--- config.mk ---
export PLATFORM = asap7
export DESIGN_NAME = issue_queue_wakeup
export DESIGN_NICKNAME = d
export VERILOG_FILES = /design/src/rtl/issue_queue_wakeup.sv
export SDC_FILE = /design/constraint.sdc
export NUM_CORES = 1
export LEC_CHECK = 0
export ABC_AREA = 1
export BUFFER_PORTS_ARGS = -buffer_cell BUFx2_ASAP7_75t_R
export CAP_MARGIN = 25
export CORE_UTILIZATION = 62
export CORNER = BC
export DETAILED_ROUTE_END_ITERATION = 7
export PLACE_DENSITY = 0.92
export RECOVER_POWER = 100
export SYNTH_ARGS = -nofsm -noshare
export SYNTH_HDL_FRONTEND = slang
export SYNTH_SLANG_ARGS = --single-unit
--- constraint.sdc ---
# times in ps, capacitances in fF
create_clock -name clk -period 280 [get_ports clk]
set_input_delay 56 -clock clk [delete_from_list [all_inputs] [get_ports clk]]
set_output_delay 56 -clock clk [all_outputs]
set_load 2 [all_outputs]
--- src/rtl/issue_queue_wakeup.sv ---
// Collapsing, age-ordered issue queue for one ALU. It tracks a ready bit per operand
// and wakes operands from CDB tag broadcasts. Slot 0 always holds the oldest entry.
// Optional flush port: define IQ_FLUSH_EN.
module issue_queue_wakeup #(
    parameter int unsigned NUM_ENTRIES = 4,
    parameter int unsigned FUNC_WIDTH  = 4,
    parameter int unsigned TAG_WIDTH   = 5,
    parameter int unsigned CNT_WIDTH   = $clog2(NUM_ENTRIES) + 1
) (
    input  logic                  clk,
    input  logic                  reset,
`ifdef IQ_FLUSH_EN
    input  logic                  flush,
`endif
    input  logic                  load,
    input  logic [FUNC_WIDTH-1:0] insn,
    input  logic [TAG_WIDTH-1:0]  inp1,
    input  logic [TAG_WIDTH-1:0]  inp2,
    input  logic                  inp1_rdy,
    input  logic                  inp2_rdy,
    input  logic [TAG_WIDTH-1:0]  dst,
    input  logic                  cdb_valid,
    input  logic [TAG_WIDTH-1:0]  cdb_tag,
    input  logic                  issue,
    output logic                  issue_ready,
    output logic                  is_full,
    output logic [CNT_WIDTH-1:0]  count,
    output logic [FUNC_WIDTH-1:0] insn_out,
    output logic [TAG_WIDTH-1:0]  inp1_out,
    output logic [TAG_WIDTH-1:0]  inp2_out,
    output logic [TAG_WIDTH-1:0]  dst_out
);

    localparam int unsigned IDX_W = $clog2(NUM_ENTRIES);

    logic [NUM_ENTRIES-1:0] valid_q, rdy1_q, rdy2_q;
    logic [FUNC_WIDTH-1:0]  insn_q [NUM_ENTRIES];
    logic [TAG_WIDTH-1:0]   inp1_q [NUM_ENTRIES];
    logic [TAG_WIDTH-1:0]   inp2_q [NUM_ENTRIES];
    logic [TAG_WIDTH-1:0]   dst_q  [NUM_ENTRIES];
    logic [CNT_WIDTH-1:0]   count_q;

    logic [NUM_ENTRIES-1:0] valid_d, rdy1_d, rdy2_d, wake1, wake2;
    logic [FUNC_WIDTH-1:0]  insn_d [NUM_ENTRIES];
    logic [TAG_WIDTH-1:0]   inp1_d [NUM_ENTRIES];
    logic [TAG_WIDTH-1:0]   inp2_d [NUM_ENTRIES];
    logic [TAG_WIDTH-1:0]   dst_d  [NUM_ENTRIES];
    logic [CNT_WIDTH-1:0]   count_d, ld_idx;
    logic [IDX_W-1:0]       sel_idx, src;
    logic                   sel_found, issue_acc, load_acc, ld_rdy1, ld_rdy2;

    // Oldest valid entry with both operands ready
    always_comb begin
        sel_found = 1'b0;
        sel_idx   = '0;
        for (int i = NUM_ENTRIES - 1; i >= 0; i--) begin
            if (valid_q[i] && rdy1_q[i] && rdy2_q[i]) begin
                sel_found = 1'b1;
                sel_idx   = IDX_W'(i);
            end
        end
    end

    assign issue_ready = sel_found;
    assign is_full     = (count_q == CNT_WIDTH'(NUM_ENTRIES));
    assign count       = count_q;
    assign insn_out    = sel_found ? insn_q[sel_idx] : '0;
    assign inp1_out    = sel_found ? inp1_q[sel_idx] : '0;
    assign inp2_out    = sel_found ? inp2_q[sel_idx] : '0;
    assign dst_out     = sel_found ? dst_q[sel_idx]  : '0;

    assign issue_acc = issue && sel_found;
    assign load_acc  = load && !is_full;
    assign ld_idx    = count_q - CNT_WIDTH'(issue_acc);
    assign ld_rdy1   = inp1_rdy || (inp1 == '0) || (cdb_valid && (cdb_tag == inp1));
    assign ld_rdy2   = inp2_rdy || (inp2 == '0) || (cdb_valid && (cdb_tag == inp2));
    assign count_d   = count_q + CNT_WIDTH'(load_acc) - CNT_WIDTH'(issue_acc);

    // Ready bits after this cycle's CDB broadcast
    always_comb begin
        wake1 = rdy1_q;
        wake2 = rdy2_q;
        for (int i = 0; i < NUM_ENTRIES; i++) begin
            if (cdb_valid && (inp1_q[i] == cdb_tag)) wake1[i] = 1'b1;
            if (cdb_valid && (inp2_q[i] == cdb_tag)) wake2[i] = 1'b1;
        end
    end

    // Collapse over the issued slot, then append the dispatched entry at the tail
    always_comb begin
        valid_d = valid_q;
        rdy1_d  = wake1;
        rdy2_d  = wake2;
        insn_d  = insn_q;
        inp1_d  = inp1_q;
        inp2_d  = inp2_q;
        dst_d   = dst_q;
        src     = '0;
        for (int i = 0; i < NUM_ENTRIES; i++) begin
            if (issue_acc && (IDX_W'(i) >= sel_idx)) begin
                if (i < int'(NUM_ENTRIES) - 1) begin
                    src        = IDX_W'(i + 1);
                    valid_d[i] = valid_q[src];
                    rdy1_d[i]  = wake1[src];
                    rdy2_d[i]  = wake2[src];
                    insn_d[i]  = insn_q[src];
                    inp1_d[i]  = inp1_q[src];
                    inp2_d[i]  = inp2_q[src];
                    dst_d[i]   = dst_q[src];
                end else begin
                    valid_d[i] = 1'b0;
                    rdy1_d[i]  = 1'b0;
                    rdy2_d[i]  = 1'b0;
                end
            end
            if (load_acc && (CNT_WIDTH'(i) == ld_idx)) begin
                valid_d[i] = 1'b1;
                rdy1_d[i]  = ld_rdy1;
                rdy2_d[i]  = ld_rdy2;
                insn_d[i]  = insn;
                inp1_d[i]  = inp1;
                inp2_d[i]  = inp2;
                dst_d[i]   = dst;
            end
        end
    end

    // Queue state register; reset, then flush, take priority over normal updates
    always_ff @(posedge clk) begin
        if (!reset) begin
            valid_q <= '0;
            rdy1_q  <= '0;
            rdy2_q  <= '0;
            count_q <= '0;
            for (int i = 0; i < NUM_ENTRIES; i++) begin
                insn_q[i] <= '0;
                inp1_q[i] <= '0;
                inp2_q[i] <= '0;
                dst_q[i]  <= '0;
            end
`ifdef IQ_FLUSH_EN
        end else if (flush) begin
            valid_q <= '0;
            rdy1_q  <= '0;
            rdy2_q  <= '0;
            count_q <= '0;
`endif
        end else begin
            valid_q <= valid_d;
            rdy1_q  <= rdy1_d;
            rdy2_q  <= rdy2_d;
            count_q <= count_d;
            insn_q  <= insn_d;
            inp1_q  <= inp1_d;
            inp2_q  <= inp2_d;
            dst_q   <= dst_d;
        end
    end

endmodule

======== After elaboration in Yosys (flattened, before gate mapping) ========
Index checks and enable logic that the tools add are counted.
cells by class
  $add $sub $neg .......................... 3
  multiply operators ...................... 0
  div/mod/pow operators ................... 0
  magnitude comparators ................... 4
  eq/ne operators ......................... 14
  shift-type cells ........................ 0
  multiplexer cells ....................... 80
  bitwise gates (word level) .............. 1
  reduce and logical (&&, ||, !) cells .... 41
operator list
  cell                                                count
  two-way mux 5 bit                                   27
  == test 5 bit                                       10
  two-way mux 1 bit                                   36
  two-way mux 4 bit                                   9
  binary-select mux 5 bit (select 2 bit)              3
  logical AND 1 bit                                   27
  zero test 5 bit                                     2
  binary-select mux 4 bit (select 2 bit)              1
  two-way mux 2 bit                                   4
  nonzero test 2 bit                                  4
  == test 2 x 3 -> 1 bit, first input constant        2
  nonzero test 3 bit                                  2
  subtractor 3 x 1 -> 3 bit                           2
  >= comparator 1 x 2 -> 1 bit, first input constant  2
  logical OR 1 bit                                    4
  adder 3 x 1 -> 3 bit                                1
  == test 1 x 3 -> 1 bit, first input constant        1
  == test 3 bit, second input constant                1
  >= comparator 3 bit, second input constant          1
  zero test 3 bit                                     1
  NOT 2 -> 3 bit                                      1
  >= comparator 2 bit, first input constant           1
  zero test 1 bit                                     1
word-level totals
  register bits after elaboration ......... 91
  bits in latches ......................... 0
  bits in writable memories ............... 0
  memory bits (read-only) ................. 0
  input bits .............................. 31
  output and inout port bits .............. 24
  logic and storage cells ................. 168
  memories kept ........................... 0

======== Logic depth before layout (Yosys ltp) ========
Gate-level depths: netlist of the first run.
  word-level depth ........................ 11
  mapped depth ............................ 11
  depth with buffers taken out ............ 10

======== Least setup slack after synthesis of the first run ========
No wires, ideal clock.
  kind .................................... flip-flop to output port
  from .................................... reg rdy2_q[0]
  to ...................................... out dst_out[0]
  data arrival time ....................... 203.2 ps
  required time ........................... 224.0 ps
  slack ................................... 20.8 ps
  stages on the path, launching flop included .. 10
  buffers on the path ..................... 2
  cells stage by stage .................... DFFHQNx1 -> NOR2x2 -> NAND2x2 -> NAND2x2 -> NOR2x1 -> BUFx2 -> BUFx2 -> AOI21x1 -> OA21x2 -> OA21x2
between the ends
  longest elaborated chain between the ends .. 7
  elaborated cells on any way between the ends .. 8
  those cells by class .................... mux (6); bitwise (1); reduce/logical (1)
RTL lines
  item                                                   line  text
  start, declared                                        36    logic [NUM_ENTRIES-1:0] valid_q, rdy1_q, rdy2_q;
  start signal, assigned                                 151   rdy2_q <= rdy2_d;
  logical AND 1 bit (*)                                  57    if (valid_q[i] && rdy1_q[i] && rdy2_q[i]) begin
  two-way mux 2 bit                                      57
  NOT 2 -> 3 bit (implied by the code)                   70    assign dst_out = sel_found ? dst_q[sel_idx] : '0;
  binary-select mux 5 bit (select 2 bit)                 70
  two-way mux 5 bit (implied by the code) (2 in series)  70
  two-way mux 5 bit (*)                                  70
  end, declared                                          31    output logic [TAG_WIDTH-1:0] dst_out
Mark *: on every way between the ends. The rest lies on a longest branch, timed or not. The select of a mux whose other input is x is not followed.

======== Worst setup path after layout of the first run ========
  from .................................... reg valid_q[3]
  to ...................................... out insn_out[2]
between the ends
  longest elaborated chain between the ends .. 11
  elaborated cells on any way between the ends .. 15
  those cells by class .................... mux (12); bitwise (1); reduce/logical (2)
RTL lines
  item                                                   line  text
  start, declared                                        36
  start signal, assigned                                 149   valid_q <= valid_d;
  logical AND 1 bit (*) (2 in series)                    57
  two-way mux 2 bit (4 in series)                        57
  NOT 2 -> 3 bit (implied by the code)                   67    assign insn_out = sel_found ? insn_q[sel_idx] : '0;
  binary-select mux 4 bit (select 2 bit)                 67
  two-way mux 4 bit (implied by the code) (2 in series)  67
  two-way mux 4 bit (*)                                  67
  end, declared                                          28    output logic [FUNC_WIDTH-1:0] insn_out,
Marks and branches as above.

==> results of run 1 <==
==> sequential cells by signal, summed over array words and instances (netlist names) <==
signal / count
count: 3
dst_q: 20
inp1_q: 20
inp2_q: 20
insn_q: 16
rdy1_q: 4
rdy2_q: 4
valid_q: 4
==> timing repair <==
item | CTS | global route
setup endpoints to repair | 19 | 20
setup buffers | 16 | 1
hold buffers | 0 | 0
pin swaps | 13 | 7
cloned | 3 | 0
endpoints found under the hold margin | 0 | 0
gates resized for setup | 41 | 4
==> cells in the mapped netlist, types with 2 or more instances <==
library cell	n
XNOR2x2	18
NOR2x2	2
DFFHQNx1	91
AOI21x1	131
BUFx3	7
OR4x1	4
NOR2x1	157
INVx1	98
AND3x1	7
OAI21x1	71
AO221x1	2
BUFx12f	3
NOR3x1	7
OAI22x1	2
BUFx6f	3
NAND2x1	55
AO21x1	30
AND2x2	44
OA21x2	46
NAND2x2	6
NAND3x1	27
AO22x1	9
AND4x1	5
BUFx2	50
XOR2x2	17
==> worst max-delay path by stage <==
stage | to | slack (ps) | cells past startpoint
after floorplan | dst_out[0] | 21 | 9
after global placement | dst_out[2] | 22 | 9
after detailed placement | dst_out[2] | 19 | 9
after CTS | insn_out[2] | -22 | 10
after global routing | inp1_out[2] | -32 | 9
final | insn_out[2] | -27 | 9
==> final cells by class <==
cell class	count	area, um2	area share [%]
Tap cell	96	2.80	2.43
Multi-Input combinational cell	643	69.2	60.2
Sequential cell	91	26.6	23.1
Inverter	100	4.40	3.83
Timing Repair Buffer	108	10.2	8.85
Clock buffer	16	1.88	1.63
==> critical path, delay by kind of cell, from the launching register on <==
kind                   cells  cell delay [ps]
AND/OR/NAND/NOR            3               36
AO/OA/AOI/OAI              3               63
buffers and inverters      3               49
flip-flops                 1               46
==> power by group through the flow <==
stage | combinational, mW | clock [mW] | sequential [mW]
floorplan | 0.391 | 0 | 0.612
global placement | 0.424 | 0 | 0.620
detailed placement | 0.428 | 0 | 0.622
CTS | 0.440 | 0.326 | 0.600
global route | 0.456 | 0.341 | 0.602
finish | 0.440 | 0.329 | 0.600
==> cell families (layout without fill, tap and decap cells) <==
| family | Yosys count | in the layout | share of synthesized area (%) |
|---|---|---|---|
| simple gates | 315 | 315 | 29.0 |
| compound gates | 292 | 292 | 31.0 |
| buf+inv | 164 | 224 | 9.45 |
| flops | 91 | 91 | 25.1 |
| xor+xnor | 35 | 35 | 5.30 |
| fa+ha+maj | 1 | 1 | 0.193 |
==> layer usage <==
metal | routed length, um | global-route usage [%]
M6 | 0 | 0
M2 | 762 | 28.3
M4 | 318 | 3.08
M5 | 73 | 3.39
M7 | 0 | 0
M3 | 1170 | 26.5
==> summary.txt, run 1 <==
Run status
  • Outcome: finished, violations left
  • Failing checks: setup timing

Floorplanning
  • # rows: 48
  • Initial Util: 62.8%
  • DIE HEIGHT: 15.1 um
  • I/O Pins: 55
  • Placeable Area: around 170 um2
  • Die W: 15.1 um
  • Die area: around 230 um2

Finish
  • Most frequent cells in the layout: 157 x NOR2x1, 131 x AOI21x1, 98 x INVx1
  • Commonest non-fill, non-tap cell in the layout: NOR2x1
  • Share of layout cells above drive strength 1: 27.3%
  • Final net count: slightly below 1k
  • Area Growth Syn to Fin: 8.76%
  • Final design utilization: approximately two thirds
  • Diode count: 0
  • Fillers: about 760
  • Design area: 115 um2
  • Layout Cells excl Fill: between 1k and 1.5k

Worst setup path
  • Depth of the most critical reg-to-reg path: 12
  • Critical path origin: valid_q[3]
  • CP Launch Type: flip-flop
  • Worst path cell trace: NOR2x1 -> NAND2x1 -> NOR2x1 -> OA21x2 -> BUFx6f -> BUFx12f -> OA21x2 -> OA21x2 -> BUFx3
  • CP required: around 220 ps
  • Kind of end point of the critical path: output pin
  • Worst path most repeated cell: OA21x2
  • Crit Path Max Fanout: 10
  • Worst reg2reg path endpoint: inp2_q[12]
  • Slowest stage cell on the critical path: DFFHQNx1
  • Crit Path Category: flip-flop to output pin
  • Worst flop-to-flop path startpoint: rdy2_q[3]
  • Arr. time, crit path: 251 ps
  • FF-to-FF setup slack: -14 ps
  • CP peak stage delay: 46 ps

Placed design
  • Worst slack, placed: 19.3 ps
  • Area after DPL: 110 um2
  • Placed instance count: 1018
  • Post-detail-place hpwl: 1630 um
  • Placer Congestion: around 0.6
  • IO buf count: 54

Worst hold path
  • Worst hold stages: 3
  • Hold EP: insn_q[1]
  • Worst min-delay path class: input pin to flip-flop
  • Min-delay src: insn[1]

Yosys
  • Synth Net Count: 930
  • Netlist cell types: 31
  • #FFs+latches synth: 91
  • Largest cells by area after synthesis: DFFHQNx1 25%, AOI21x1 14%, NOR2x1 13%
  • Synth Area per Inst: between 0.1 and 0.15 um2
  • Synthesis warning total: 1
  • Post-synth ARST share: 0%
  • Syn Inst Count: between 800 and 900
  • Main synth FF type: DFFHQNx1
  • Synthesized cell area: 106 um2
  • Largest area contributor in the netlist: DFFHQNx1
  • Yosys top cell area share: approximately a quarter
  • Sequential area share after synthesis: 25.1%

Power and ir drop
  • Pleak: between 70 and 80 nW
  • Comb power frac: about a third
  • Pwr Density: around 12000 nW/um2
  • Cell-internal power: 0.901 mW
  • Psw: ~0.47 mW
  • Clk pwr share: about a quarter
  • Switching Fraction: about 34%
  • Reg power frac: between 40% and 50%
  • VDD IR max: 0.00481 V
  • Total Power: roughly 1.4 mW

Detailed routing
  • Via count: a little under 8k
  • # DRC: 0
  • Drt first-iter violations: 120
  • Via density: ~7.5
  • Final ANT Viol Nets: 0
  • Router iterations before antenna repair: 4
  • WL per Instance: between 2 and 2.5 um
  • Final WL: 2320 um

Clock network
  • Clk sinks: between 90 and 100
  • CTS tree: done
  • Clock transition at path regs: between 20 and 25 ps
  • Total CTS buffers: 9
  • CTS H-Tree Depth: 3
  • CTS Buffer Depth: 2
  • CTS root buf: BUFx4
  • Worst-skew pair later-pin latency: about 50 ps

Timing
  • Setup TNS: -694 ps
  • Min cycle time layout: about 310 ps
  • Final slew viol count: 0
  • Tcrit/Tclk final: 110%
  • Setup-failing EPs final: 56
  • Slew @ Worst Pin: between 100 and 150 ps
  • RSZ-0062 raised after global routing: true
  • Final hold vios: 0
  • Final worst slack: -27.3 ps
  • Hold Slack: about 20 ps
  • Rel. slew slack: 60.7%
  • Skew final: ~3.3 ps
  • FMAX: roughly 3300 MHz

Global routing
  • GR Util All Layers: 12.7%
  • GRT overflow: 0
  • Pin count of the biggest net entering global routing: 33
  • Global-route wire length before repair: 3680 um
  • Vias in the first global route: approximately 7.3k

Job
  • Max-cap viol count: 0
Power figures use the tool's default switching activity.
==> inputs of run 2 (changes only) <==
--- a/config.mk
+++ b/config.mk
@@ -6,12 +6,12 @@
 export NUM_CORES = 1
 export LEC_CHECK = 0
 export ABC_AREA = 1
-export BUFFER_PORTS_ARGS = -buffer_cell BUFx2_ASAP7_75t_R
+export BUFFER_PORTS_ARGS = -buffer_cell BUFx4_ASAP7_75t_R
 export CAP_MARGIN = 25
-export CORE_UTILIZATION = 62
+export CORE_UTILIZATION = 65
 export CORNER = BC
 export DETAILED_ROUTE_END_ITERATION = 7
-export PLACE_DENSITY = 0.92
+export PLACE_DENSITY = 0.95
 export RECOVER_POWER = 100
 export SYNTH_ARGS = -nofsm -noshare
 export SYNTH_HDL_FRONTEND = slang
==> constraint.sdc (replaced) <==
# times in ps, capacitances in fF
create_clock -name clk -period 400 [get_ports clk]
set_input_delay 80 -clock clk [delete_from_list [all_inputs] [get_ports clk]]
set_output_delay 80 -clock clk [all_outputs]
set_load 2 [all_outputs]
==> run 2 against run 1 <==
Net effect:
- the flow now finishes without violations
- total power decreased by 25%
- die area decreased by 4.0%
- clock power decreased by 5%
- highest routed layer unchanged
==> summary.txt, run 2 (synthesized netlist as in run 1, its figures left out) <==
Clock network
  • Clk sinks: 91 (unchanged)
  • CTS tree: done
  • Total CTS buffers: 9 (unchanged)
  • Post-CTS Resized: 0 (-100%)
  • Clock transition at path regs: 23 ps (+2 ps)
  • Hold_buf cts: 0 (unchanged)
  • CTS H-Tree Depth: 3 (unchanged)
  • Worst-skew pair later-pin latency: 50 ps (about the same)
  • CTS root buf: BUFx4
  • Setup repair bufs after CTS: 0 (-16)
  • CTS Buffer Depth: 2 (unchanged)

Detailed routing
  • Via count: 7587 (-4.1%)
  • # DRC: 0 (unchanged)
  • Router iterations before antenna repair: 4 (unchanged)
  • M3 routed WL: 1090 um (-6.7%)
  • M4 WL post-DR: 248 um (-22%)
  • Final ANT Viol Nets: 0 (unchanged)
  • Drt first-iter violations: 148 (+23%)
  • WL per Instance: 2.12 um (-3.8%)
  • Via density: 7.52 (+0.13%)
  • Final WL: 2140 um (-7.9%)
  • Wire length on M2: 752 um (-1.3%)

Global routing
  • GRT overflow: 0 (unchanged)
  • GR Util All Layers: 12.4% (-0.23 points)
  • Pin count of the biggest net entering global routing: 44 (+33%)
  • Global-route wire length before repair: 3420 um (-7.0%)
  • Vias in the first global route: 6933 (-5.4%)

Floorplanning
  • DIE HEIGHT: 14.8 um (-2.0%)
  • Die W: 14.8 um (-2.0%)
  • Initial Util: 67.2% (+4.4 points)
  • I/O Pins: 55 (unchanged)
  • Placeable Area: 158 um2 (-6.6%)
  • Die area: 218 um2 (-4.0%)
  • # rows: 46 (-4.2%)

Worst setup path
  • Kind of end point of the critical path: output pin
  • Worst flop-to-flop path startpoint: valid_q[2]
  • CP required: 320 ps (+96 ps)
  • Worst reg2reg path endpoint: inp2_q[2]
  • Arr. time, crit path: 302 ps (+51 ps)
  • CP Launch Type: flip-flop
  • Crit Path Category: flip-flop to output pin
  • Depth of the most critical reg-to-reg path: 9 (-3)
  • Crit Path Max Fanout: 31 (+21)
  • FF-to-FF setup slack: 36 ps (+50 ps)

Job
  • Max-cap viol count: 0 (unchanged)

Timing
  • Slew @ Worst Pin: 289 ps (+163 ps)
  • Final worst slack: 18.2 ps (+45.4 ps)
  • RSZ-0062 raised after global routing: false
  • Tcrit/Tclk final: between 90 and 100%
  • FMAX: 2620 MHz
  • Rel. slew slack: 9.71% (-51 points)
  • Final hold vios: 0 (unchanged)
  • Final slew viol count: 0 (unchanged)
  • Hold Slack: 48.2 ps (+28.5 ps)
  • Skew final: 3.55 ps (+0.290 ps)
  • Setup TNS: 0 ps (+694 ps)
  • Setup-failing EPs final: 0 (-100%)
  • Min cycle time layout: about 380 ps

Worst hold path
  • Worst hold stages: 3 (unchanged)
  • Min-delay src: dst[0]
  • Worst min-delay path class: input pin to flip-flop
  • Hold EP: dst_q[0]

Placed design
  • Worst slack, placed: 84.7 ps (+65.4 ps)
  • Post-detail-place hpwl: 1510 um (-7.2%)
  • IO buf count: 54 (unchanged)
  • Placer Congestion: 0.597 (-0.48%)

Finish
  • Final design utilization: 71.2% (+2.9 points)
  • Final net count: 944 (-4.2%)
  • Diode count: 0 (unchanged)
  • Area Growth Syn to Fin: 6.01%
  • Share of layout cells above drive strength 1: 23.3% (-4.0 points)
  • Commonest non-fill, non-tap cell in the layout: NOR2x1
  • Most frequent cells in the layout: 158 x NOR2x1, 131 x AOI21x1, 97 x INVx1
  • Largest regs: dst_q: 20 flops, inp1_q: 20 flops, inp2_q: 20 flops

Power and ir drop
  • Total Power: 1.03 mW (-25%)
  • Cell-internal power: 0.691 mW (-23%)
  • Pwr Density: 9200 nW/um2 (-23%)
  • Reg power frac: 40.9% (-2.9 points)
  • Comb power frac: 28.7% (-3.5 points)
  • Pleak: 71.2 nW (-6.4%)
  • Clk pwr share: 30.4% (+6.4 points)
  • VDD IR max: 0.00312 V (-35%)
  • Switching Fraction: 33.0% (-1.1 points)
  • Psw: 0.341 mW (-27%)

Run status
  • Outcome: finished clean
-- run 2: changes by cell type in the layout (fill, tap and decap cells not counted), sizes merged --
cell / change
BUF: -44
INV: +3
-- run 2: metrics by stage --
step | cell area, um2 | cells
2_1_floorplan | 106 | 898
3_3_place_gp | 110 | 993
3_5_place_dp | 110 | 993
4_1_cts | 113 | 1009
5_1_grt | 112 | 1009
6_report | 112 | 1009
-- run 2: final cells by class --
| type | count | area (um2) |
|---|---|---|
| clock buffer | 13 | 2.46 |
| multi-input combinational | 643 | 69.0 |
| timing repair buffer | 67 | 6.77 |
| inverter | 100 | 4.42 |
| fill | 736 | 45.4 |
| sequential | 91 | 26.5 |
| clock inverter | 3 | 0.321 |
| tap | 92 | 2.68 |
-- run 2: worst max-delay path by stage --
stage,start,to,slack [ps],cells after the start
4_1_cts,rdy2_q[3],inp2_out[1],27,9
3_5_place_dp,rdy2_q[3],inp2_out[1],85,9
6_report,rdy2_q[3],dst_out[0],18,9
2_1_floorplan,rdy2_q[0],dst_out[0],117,9
3_3_place_gp,rdy2_q[3],dst_out[0],89,9
5_1_grt,rdy1_q[3],dst_out[0],16,9
-- run 2: power groups by stage --
stage          logic, mW  registers (mW)  clock network, mW
6_report           0.296           0.422              0.314
5_1_grt            0.308           0.424              0.322
4_1_cts            0.295           0.422              0.312
3_5_place_dp       0.294           0.436                  0
3_3_place_gp       0.290           0.435                  0
2_1_floorplan      0.274           0.428                  0
-- run 2: routing by layer --
layer	share of wire (%)	GRT usage, %
M7	0	0
M6	0	0
M5	2.2	2.98
M4	12	2.05
M3	51	26.0
M2	35	29.0
-- run 2: critical path: stages (launching register included) --
cell	delay (ps)
DFFHQNx1	54
NOR2x1	13
NAND2x1	14
NOR2x1	9
OA21x2	38
BUFx6f	34
AOI21x1	15
OA21x2	18
OA21x2	15
BUFx4	18
==> inputs of run 3 (changes only) <==
==> constraint.sdc (replaced) <==
# times in ps, capacitances in fF
create_clock -name clk -period 400 [get_ports clk]
set_input_delay 60 -clock clk [delete_from_list [all_inputs] [get_ports clk]]
set_output_delay 60 -clock clk [all_outputs]
set_load 2 [all_outputs]
==> run 3 against run 2 <==
Net effect:
- first-iteration DRC count decreased by 12%
- worst hold slack got worse by 22 ps
- routed wire length increased by 2.1%
- non-clock buffer count decreased by 1
- register-to-register slack improved by 16 ps
- final cell count about the same
- count of clock-buffer cells in the layout increased by 3
- via count decreased by 0.62%
- clock power decreased by 7.0%
- sequential power about the same
- setup slack improved by 6.5 ps
- die area unchanged
- critical endpoint unchanged
- largest cell class unchanged
- highest routed layer unchanged
==> summary.txt, run 3 (synthesized netlist as in run 1, its figures left out) <==
Run status
  • Outcome: finished clean

Worst setup path
  • Arr. time, crit path: 315 ps (+13 ps)
  • Worst flop-to-flop path startpoint: valid_q[2]
  • CP bufs+invs: 2 (unchanged)
  • Crit Path Category: flip-flop to output pin
  • CP required: 340 ps (+20 ps)
  • Kind of end point of the critical path: output pin
  • CP peak stage delay: 54 ps (about the same)
  • Worst reg2reg path endpoint: inp2_q[0]
  • Slowest stage cell on the critical path: DFFHQNx1
  • CP Launch Type: flip-flop
  • FF-to-FF setup slack: 52 ps (+16 ps)
  • Depth of the most critical reg-to-reg path: 9 (unchanged)
  • Crit Path Max Fanout: 27 (-13%)
  • Worst path cell trace: NOR2x1 -> NAND2x1 -> NOR2x1 -> OA21x2 -> BUFx3 -> AOI21x1 -> OA21x2 -> OA21x2 -> BUFx4
  • Worst path most repeated cell: OA21x2
  • CP delay by family, top: compound AO/OA/AOI/OAI gates

Floorplanning
  • Initial Util: 67.2% (unchanged)
  • I/O Pins: 55 (unchanged)
  • # rows: 46 (unchanged)
  • Placeable Area: 158 um2 (unchanged)
  • DIE HEIGHT: 14.8 um (unchanged)
  • Die area: 218 um2 (unchanged)
  • Die W: 14.8 um (unchanged)

Power and ir drop
  • Switching Fraction: 32.4% (-0.63 points)
  • Psw: 0.328 mW (-3.9%)
  • Clk pwr share: 28.8% (-1.6 points)
  • Pleak: 70.9 nW (-0.40%)
  • Comb power frac: 29.4% (+0.7 points)
  • VDD IR max: 0.00293 V (-5.9%)
  • Reg power frac: 41.8% (+0.9 points)
  • Cell-internal power: 0.684 mW (-1.1%)
  • Pwr Density: 9030 nW/um2 (-1.9%)

Detailed routing
  • # DRC: 0 (unchanged)
  • M4 WL post-DR: 261 um (+5.2%)
  • Via count: 7540 (-0.62%)
  • Highest metal used: M5
  • M3 routed WL: 1140 um (+4.3%)
  • Final ANT Viol Nets: 0 (unchanged)
  • Drt first-iter violations: 130 (-12%)
  • Wire length on M2: 722 um (-4.0%)
  • Final WL: 2180 um (+2.1%)
  • WL per Instance: 2.17 um (+2.2%)
  • Via density: 7.48 (-0.52%)
  • Router iterations before antenna repair: 4 (unchanged)

Finish
  • Diode count: 0 (unchanged)
  • Layout Cells excl Fill: 1008 (-0.099%)
  • Share of layout cells above drive strength 1: 23.4% (+0.025 points)
  • Most frequent cells in the layout: 158 x NOR2x1, 131 x AOI21x1, 97 x INVx1
  • Commonest non-fill, non-tap cell in the layout: NOR2x1
  • Largest regs: dst_q: 20 flops, inp1_q: 20 flops, inp2_q: 20 flops
  • Final design utilization: 71.1% (-0.074 points)
  • Area Growth Syn to Fin: 5.90%
  • Final net count: 943 (-0.11%)

Clock network
  • Post-CTS Resized: 0 (unchanged)
  • Hold_buf cts: 0 (unchanged)
  • CTS root buf: BUFx4
  • Total CTS buffers: 9 (unchanged)
  • Clock transition at path regs: 20 ps (-3 ps)
  • Clk sinks: 91 (unchanged)
  • CTS Buffer Depth: 2 (unchanged)
  • Setup repair bufs after CTS: 0 (unchanged)
  • CTS tree: done
  • CTS H-Tree Depth: 3 (unchanged)
  • Worst-skew pair later-pin latency: 50 ps (about the same)

Worst hold path
  • Worst hold stages: 3 (unchanged)
  • Hold EP: insn_q[1]
  • Min-delay src: reset
  • Worst min-delay path class: input pin to flip-flop

Timing
  • Final slew viol count: 0 (unchanged)
  • Setup-failing EPs final: 0 (unchanged)
  • Min cycle time layout: 375 ps (-6.54 ps)
  • Setup TNS: 0 ps (unchanged)
  • RSZ-0062 raised after global routing: false
  • Rel. slew slack: 13.5% (+3.8 points)
  • Slew @ Worst Pin: 277 ps (-12.0 ps)
  • Tcrit/Tclk final: 93.8% (-1.6 points)
  • Final hold vios: 0 (unchanged)
  • FMAX: 2660 MHz (+1.7%)
  • Skew final: 3.71 ps (+0.153 ps)

Global routing
  • GR Util All Layers: 12.7% (+0.28 points)
  • Global-route wire length before repair: 3470 um (+1.5%)
  • Pin count of the biggest net entering global routing: 44 (unchanged)
  • Vias in the first global route: 7047 (+1.6%)
  • GRT overflow: 0 (unchanged)

Job
  • Max-cap viol count: 0 (unchanged)

Placed design
  • Post-detail-place hpwl: 1530 um (+1.2%)
  • IO buf count: 54 (unchanged)
  • Placer Congestion: 0.569 (-4.8%)
  • Placed instance count: 991 (-0.20%)
-- run 3: per-stage QoR --
| stage | power [mW] | area, um2 | setup WS [ps] | hold WS [ps] |
|---|---|---|---|---|
| floorplan | 0.702 | 106 | 137 | 51.4 |
| global placement | 0.729 | 110 | 99.3 | 53.9 |
| detailed placement | 0.732 | 110 | 94.9 | 54.3 |
| CTS | 1.01 | 112 | 38.4 | 24.6 |
| global route | 1.03 | 112 | 15.6 | 23.9 |
| finish | 1.01 | 112 | 24.7 | 26.1 |
-- run 3: power groups by stage --
stage               clock network [mW]  logic (mW)  registers, mW
floorplan                            0       0.274          0.428
global placement                     0       0.293          0.436
detailed placement                   0       0.296          0.436
CTS                              0.291       0.297          0.423
global route                     0.299       0.308          0.424
finish                           0.292       0.297          0.423
-- run 3: how the worst max path moves through the flow --
stage	startpoint	to	slack [ps]	cells past startpoint
6_report	rdy2_q[3]	dst_out[0]	25	9
3_3_place_gp	rdy2_q[3]	dst_out[2]	99	9
5_1_grt	rdy2_q[3]	dst_out[0]	16	9
4_1_cts	rdy2_q[3]	dst_out[2]	38	9
2_1_floorplan	rdy2_q[0]	dst_out[0]	137	9
3_5_place_dp	rdy2_q[3]	dst_out[2]	95	9
-- run 3: tightest hold or removal path, delay by kind of cell --
kind,cells,cell delay (ps)
AOI/OAI and AO/OA,1,5
buffers and inverters,1,17
and+or+nand+nor,1,6
-- run 3: layout make-up --
type,count,area [um2]
multi-input combinational,643,69.1
tap,92,2.68
fill,765,45.5
inverter,100,4.42
sequential,91,26.5
clock buffer,16,2.57
timing repair buffer,66,6.81
-- run 3: layer usage --
metal | GRT usage [%] | vias up
M3 | 27.6 | 490
M2 | 27.9 | 4068
M5 | 3.42 | 0
M6 | 0 | 0
M7 | 0 | -
M1 | - | 2927
M4 | 2.38 | 55
